<file path="src/rtl/ifetch_unit.sv">
// rtl/ifetch_unit.sv - instruction fetch initiator with prefetch FIFO and redirect
module ifetch_unit #(
    parameter int          DEPTH     = 4,
    parameter logic [31:0] RESET_PC  = 32'h0000_0000,
    parameter int          MEM_WORDS = 256
) (
    input  logic                       clk,
    input  logic                       rst,
    input  logic                       fetch_en,
    output logic [31:0]                imem_addr,
    input  logic [31:0]                imem_rdata,
    output logic                       out_valid,
    input  logic                       out_ready,
    output logic [31:0]                out_instr,
    output logic [31:0]                out_pc,
    input  logic                       redirect_valid,
    input  logic [31:0]                redirect_pc,
    output logic                       fetch_fault,
    output logic [$clog2(DEPTH):0]     fifo_count
);
    localparam int AW = $clog2(DEPTH);
    localparam int CW = AW + 1;

    logic [31:0]   pc;
    logic [31:0]   fifo_pc    [DEPTH];
    logic [31:0]   fifo_instr [DEPTH];
    logic [AW-1:0] wr_ptr;
    logic [AW-1:0] rd_ptr;
    logic [CW-1:0] count;

    logic in_range_fail;
    logic full;
    logic pop;
    logic push;

    // Only the word part of a redirect target matters.
    logic unused_redirect_lsbs;
    assign unused_redirect_lsbs = &{1'b0, redirect_pc[1:0]};

    assign imem_addr     = {2'b00, pc[31:2]};
    assign in_range_fail = ({2'b00, pc[31:2]} >= 32'(MEM_WORDS));
    assign full          = (count == CW'(DEPTH));
    assign out_valid     = (count != '0);
    assign pop           = out_valid & out_ready;
    // A full FIFO can still accept a word when the head leaves on the same edge.
    assign push          = fetch_en & ~redirect_valid & ~fetch_fault & ~in_range_fail &
                           (~full | pop);

    assign out_instr  = out_valid ? fifo_instr[rd_ptr] : 32'h0;
    assign out_pc     = out_valid ? fifo_pc[rd_ptr]    : 32'h0;
    assign fifo_count = count;

    always_ff @(posedge clk) begin
        if (rst) begin
            pc          <= {RESET_PC[31:2], 2'b00};
            wr_ptr      <= '0;
            rd_ptr      <= '0;
            count       <= '0;
            fetch_fault <= 1'b0;
        end else if (redirect_valid) begin
            pc          <= {redirect_pc[31:2], 2'b00};
            wr_ptr      <= '0;
            rd_ptr      <= '0;
            count       <= '0;
            fetch_fault <= 1'b0;
        end else begin
            if (push) begin
                pc     <= pc + 32'd4;
                wr_ptr <= wr_ptr + AW'(1);
            end
            if (pop) begin
                rd_ptr <= rd_ptr + AW'(1);
            end
            if (push && !pop) begin
                count <= count + CW'(1);
            end else if (pop && !push) begin
                count <= count - CW'(1);
            end
            if (fetch_en && in_range_fail) begin
                fetch_fault <= 1'b1;
            end
        end
    end

    // Entry storage needs no reset: count gates visibility.
    always_ff @(posedge clk) begin
        if (!rst && push) begin
            fifo_pc[wr_ptr]    <= pc;
            fifo_instr[wr_ptr] <= imem_rdata;
        end
    end

endmodule

</file>
<file path="config.mk">
export PLATFORM = asap7
export DESIGN_NAME = ifetch_unit
export DESIGN_NICKNAME = d
export VERILOG_FILES = /design/src/rtl/ifetch_unit.sv
export SDC_FILE = /design/constraint.sdc
export NUM_CORES = 1
export LEC_CHECK = 0
export BUFFER_PORTS_ARGS = -buffer_cell BUFx2_ASAP7_75t_R
export CORE_AREA = 2.5 2.5 24.2 24.4
export CORNER = BC
export DETAILED_ROUTE_END_ITERATION = 10
export DIE_AREA = 0 0 26.7 26.9
export MAX_ROUTING_LAYER = M5
export PLACE_DENSITY = 0.71
export SLEW_MARGIN = 20
export SYNTH_ARGS = -nofsm -noshare
export SYNTH_HDL_FRONTEND = slang
export SYNTH_SLANG_ARGS = --single-unit
</file>
<file path="constraint.sdc">
# times in ps, capacitances in fF
create_clock -name clk -period 223 [get_ports clk]
set_clock_uncertainty 5 [all_clocks]
set_input_delay 0 -clock clk [delete_from_list [all_inputs] [get_ports clk]]
set_output_delay 0 -clock clk [all_outputs]
set_load 1 [all_outputs]
</file>
==> impl_metrics.json <==
{
  "outcome": "finished with violations",
  "violations": "negative hold slack, negative setup slack",
  "p_total_mw": 4.019,
  "setup.worst_path.start": "pc[22]",
  "switchingPower_mw": 0.9003,
  "pwr-share-seq_pct": 52.0,
  "place.gp.congestion": 0.5727,
  "clockBufferDepth": 3,
  "num_io_pins": 170,
  "worst-r2r-cell-count": 8,
  "gr-total-overflow": 0,
  "slew_headroom_pct": 77.42,
  "drc": 0,
  "die_h_um": 26.90,
  "area_growth_pct": 35.09,
  "clkPwrFrac_pct": 37.0,
  "yosysSeqAreaShare_pct": 45.39,
  "cts.htree.levels": 1,
  "cts_tree": "done",
  "clk_latency_ps": 71,
  "period_needed_ps": 256.9,
  "yosys_warnings": 1,
  "yosysMostFrequentCell": "DFFHQNx1",
  "synth_common_cells": "288 x DFFHQNx1, 259 x NAND2x1, 231 x OA21x2",
  "reg2reg_slack_ps": -34,
  "holdWs_ps": -1.276,
  "dp_hpwl_mm": 2.750,
  "hold_viol_final": 2,
  "startpoint_type": "register",
  "dp_cells": 1728,
  "fin_crit_sh_pct": 115.2,
  "portBuffers": 163,
  "coreArea_um2": 467.7,
  "track_usage_pct": 9.662,
  "synth.area.top_cells": "DFFHQNx1 45%, OA21x2 13%, NAND2x1 12%",
  "initial_core_util_pct": 39.55,
  "worstPathCellList": "AND4x1, NAND2x1, OR4x2, OR4x2, BUFx6f, BUFx12f, NAND2x1, OA21x2",
  "synth_top_cell_by_area": "DFFHQNx1",
  "cp_top_family": "simple AND/OR/NAND/NOR gates",
  "p_sw_share_pct": 22.40,
  "path_class": "reg -> reg",
  "finalInstanceArea_um2": 249.9,
  "maxCapViolCount": 0,
  "drtIter0Drc": 273,
  "worst-path-buf-inv": 2,
  "reg2reg_from": "pc[22]",
  "synth_area_um2": 185.0,
  "combPwrFrac_pct": 11.0,
  "drive_gt1_share_pct": 60.08,
  "synth_cells": 1438,
  "crit_fanout": 14,
  "power.density_nw_per_um2": 16080,
  "ys_ff_latch": 288,
  "crit_cells": 8,
  "grt_start_max_net_pins": 40,
  "clockRootBuffer": "BUFx8",
  "ys_types": 32,
  "fin_ws_ps": -33.91,
  "drv_slew": 0,
  "fin_nets": 2031,
  "wl_per_cell_um": 2.223,
  "place_area_um2": 201.5,
  "async_reset_ff_share_pct": 0,
  "drtPass1Iterations": 4,
  "slowest_delay_ps": 43,
  "ys.flop_type": "DFFHQNx1",
  "die-area_um2": 718.2,
  "rsz0062_at_grt": "true",
  "diodes": 0,
  "row_count": 80,
  "grt_pass1_vias": 13280,
  "cts_buffers": 16,
  "r2r_end": "fifo_instr[1][2]",
  "synthDominantCellAreaShare_pct": 45.39,
  "hold_path.class": "in -> reg",
  "endpoint_kind": "register",
  "p_leak_nw": 210.4,
  "die_w_um": 26.70,
  "avgSynthCellArea_um2": 0.1287,
  "setup_violations": 274,
  "cts_sinks": 288,
  "final_cells": 2129,
  "worstSetupEndpoint": "fifo_instr[1][2]",
  "ant_nets": 0,
  "routed_via_density": 6.672,
  "max_freq_ghz": 3.892,
  "grt_pass1_wl_mm": 7.012,
  "ir_drop_mv": 9.737,
  "path_clk_slew_ps": 26,
  "drt-total-wl_mm": 4.733,
  "cp.required_ps": 274,
  "vias": 14210,
  "cell_internal_pwr_mw": 3.118,
  "worstMarginPinSlew_ps": 72.25,
  "arrival_ps": 308,
  "critPathSlowestCell": "DFFHQNx1"
}
layout make-up:
| cell class | count | area, µm² |
|---|---|---|
| Multi-Input combinational cell | 875 | 89.59 |
| Clock inverter | 5 | 0.4082 |
| Timing Repair Buffer | 612 | 57.72 |
| Sequential cell | 288 | 84.02 |
| Fill cell | 2112 | 217.8 |
| Inverter | 165 | 7.217 |
| Tap cell | 160 | 4.666 |
| Tie cell | 4 | 0.1750 |
| Clock buffer | 20 | 6.124 |
layer usage:
layer / wire (µm) / GRT usage, % / part of all wire, %
M7: 0 / - / 0
M6: 0 / - / 0
M5: 122 / 1.351 / 2.6
M4: 502 / 2.968 / 11
M3: 2317 / 15.47 / 49
M2: 1791 / 16.16 / 38
worst min path at each step:
| stage | start | endpoint | slack (ps) | cells past startpoint |
|---|---|---|---|---|
| floorplan | imem_rdata[10] | fifo_instr[3][10] | 0.1 | 1 |
| global placement | redirect_pc[5] | pc[5] | 15 | 2 |
| detailed placement | redirect_pc[5] | pc[5] | 14 | 2 |
| CTS | redirect_pc[6] | pc[6] | 0.7 | 7 |
| global route | redirect_pc[6] | pc[6] | 1 | 7 |
| finish | fetch_en | fetch_fault | -1 | 7 |
logic make-up after synthesis:
logic type / count (synthesis) / synth area share, %
flops: 288 / 45.39
other cells: 1 / 0.02364
xor+xnor: 6 / 0.5201
compound gates: 396 / 22.94
simple gates: 473 / 22.63
buf+inv: 274 / 8.488
state kept, by name, indices dropped and copies added (netlist names), named ones only:
| signal | count |
|---|---|
| wr_ptr | 2 |
| fifo_count | 3 |
| pc | 30 |
| rd_ptr | 2 |
| fetch_fault | 1 |
| fifo_pc | 120 |
| fifo_instr | 128 |
worst reg2reg max path, delay by kind of cell (launching register included):
kind / cells / stage delay, ps
DFF: 1 / 43
and+or+nand+nor: 5 / 144
AOI/OAI and AO/OA: 1 / 17
buffers and inverters: 2 / 34
power groups by stage:
stage	Clock, mW	Combinational, mW	Sequential (mW)
global placement	0	0.293	2.15
global route	1.56	0.460	2.09
finish	1.49	0.441	2.09
detailed placement	0	0.296	2.15
CTS	1.50	0.421	2.09
floorplan	0	0.220	2.15
placed cells by master (no fill, tap or decap), types with 6 or more instances in the layout:
cell	n
AND2x2	63
DFFHQNx1	286
OR2x2	33
BUFx6f	38
BUFx2	415
OA211x2	130
NAND2x1	191
AND3x1	6
BUFx12f	40
BUFx3	102
BUFx4f	8
INVx1	165
NOR2x2	6
AND4x1	10
AO21x1	21
OR3x1	18
NOR2x1	67
OA21x2	231
BUFx4	6
BUFx16f	15
NAND2x2	68
stage by stage:
step / hold slack (ps) / worst slack, ps / util [%] / TNS [ps]
finish: -1.276 / -33.91 / 53.44 / -5978
global route: 1.200 / -34.43 / 53.44 / -6456
CTS: 0.7240 / -18.39 / 51.34 / -2777
detailed placement: 14.49 / -27.07 / 43.09 / -3626
global placement: 14.51 / -23.51 / 43.09 / -3207
floorplan: 0.1159 / -10.22 / - / -1153
what timing repair did:
item / in CTS / in global routing
endpoints found under the hold margin: 174 / 0
setup buffers: 13 / 24
endpoints found under the setup margin: 271 / 275
pin swaps: 14 / 33
resized for setup: 154 / 131
cloned: 22 / 16
hold buffers: 304 / 0
No activity file was read; power rests on OpenSTA's default activity.
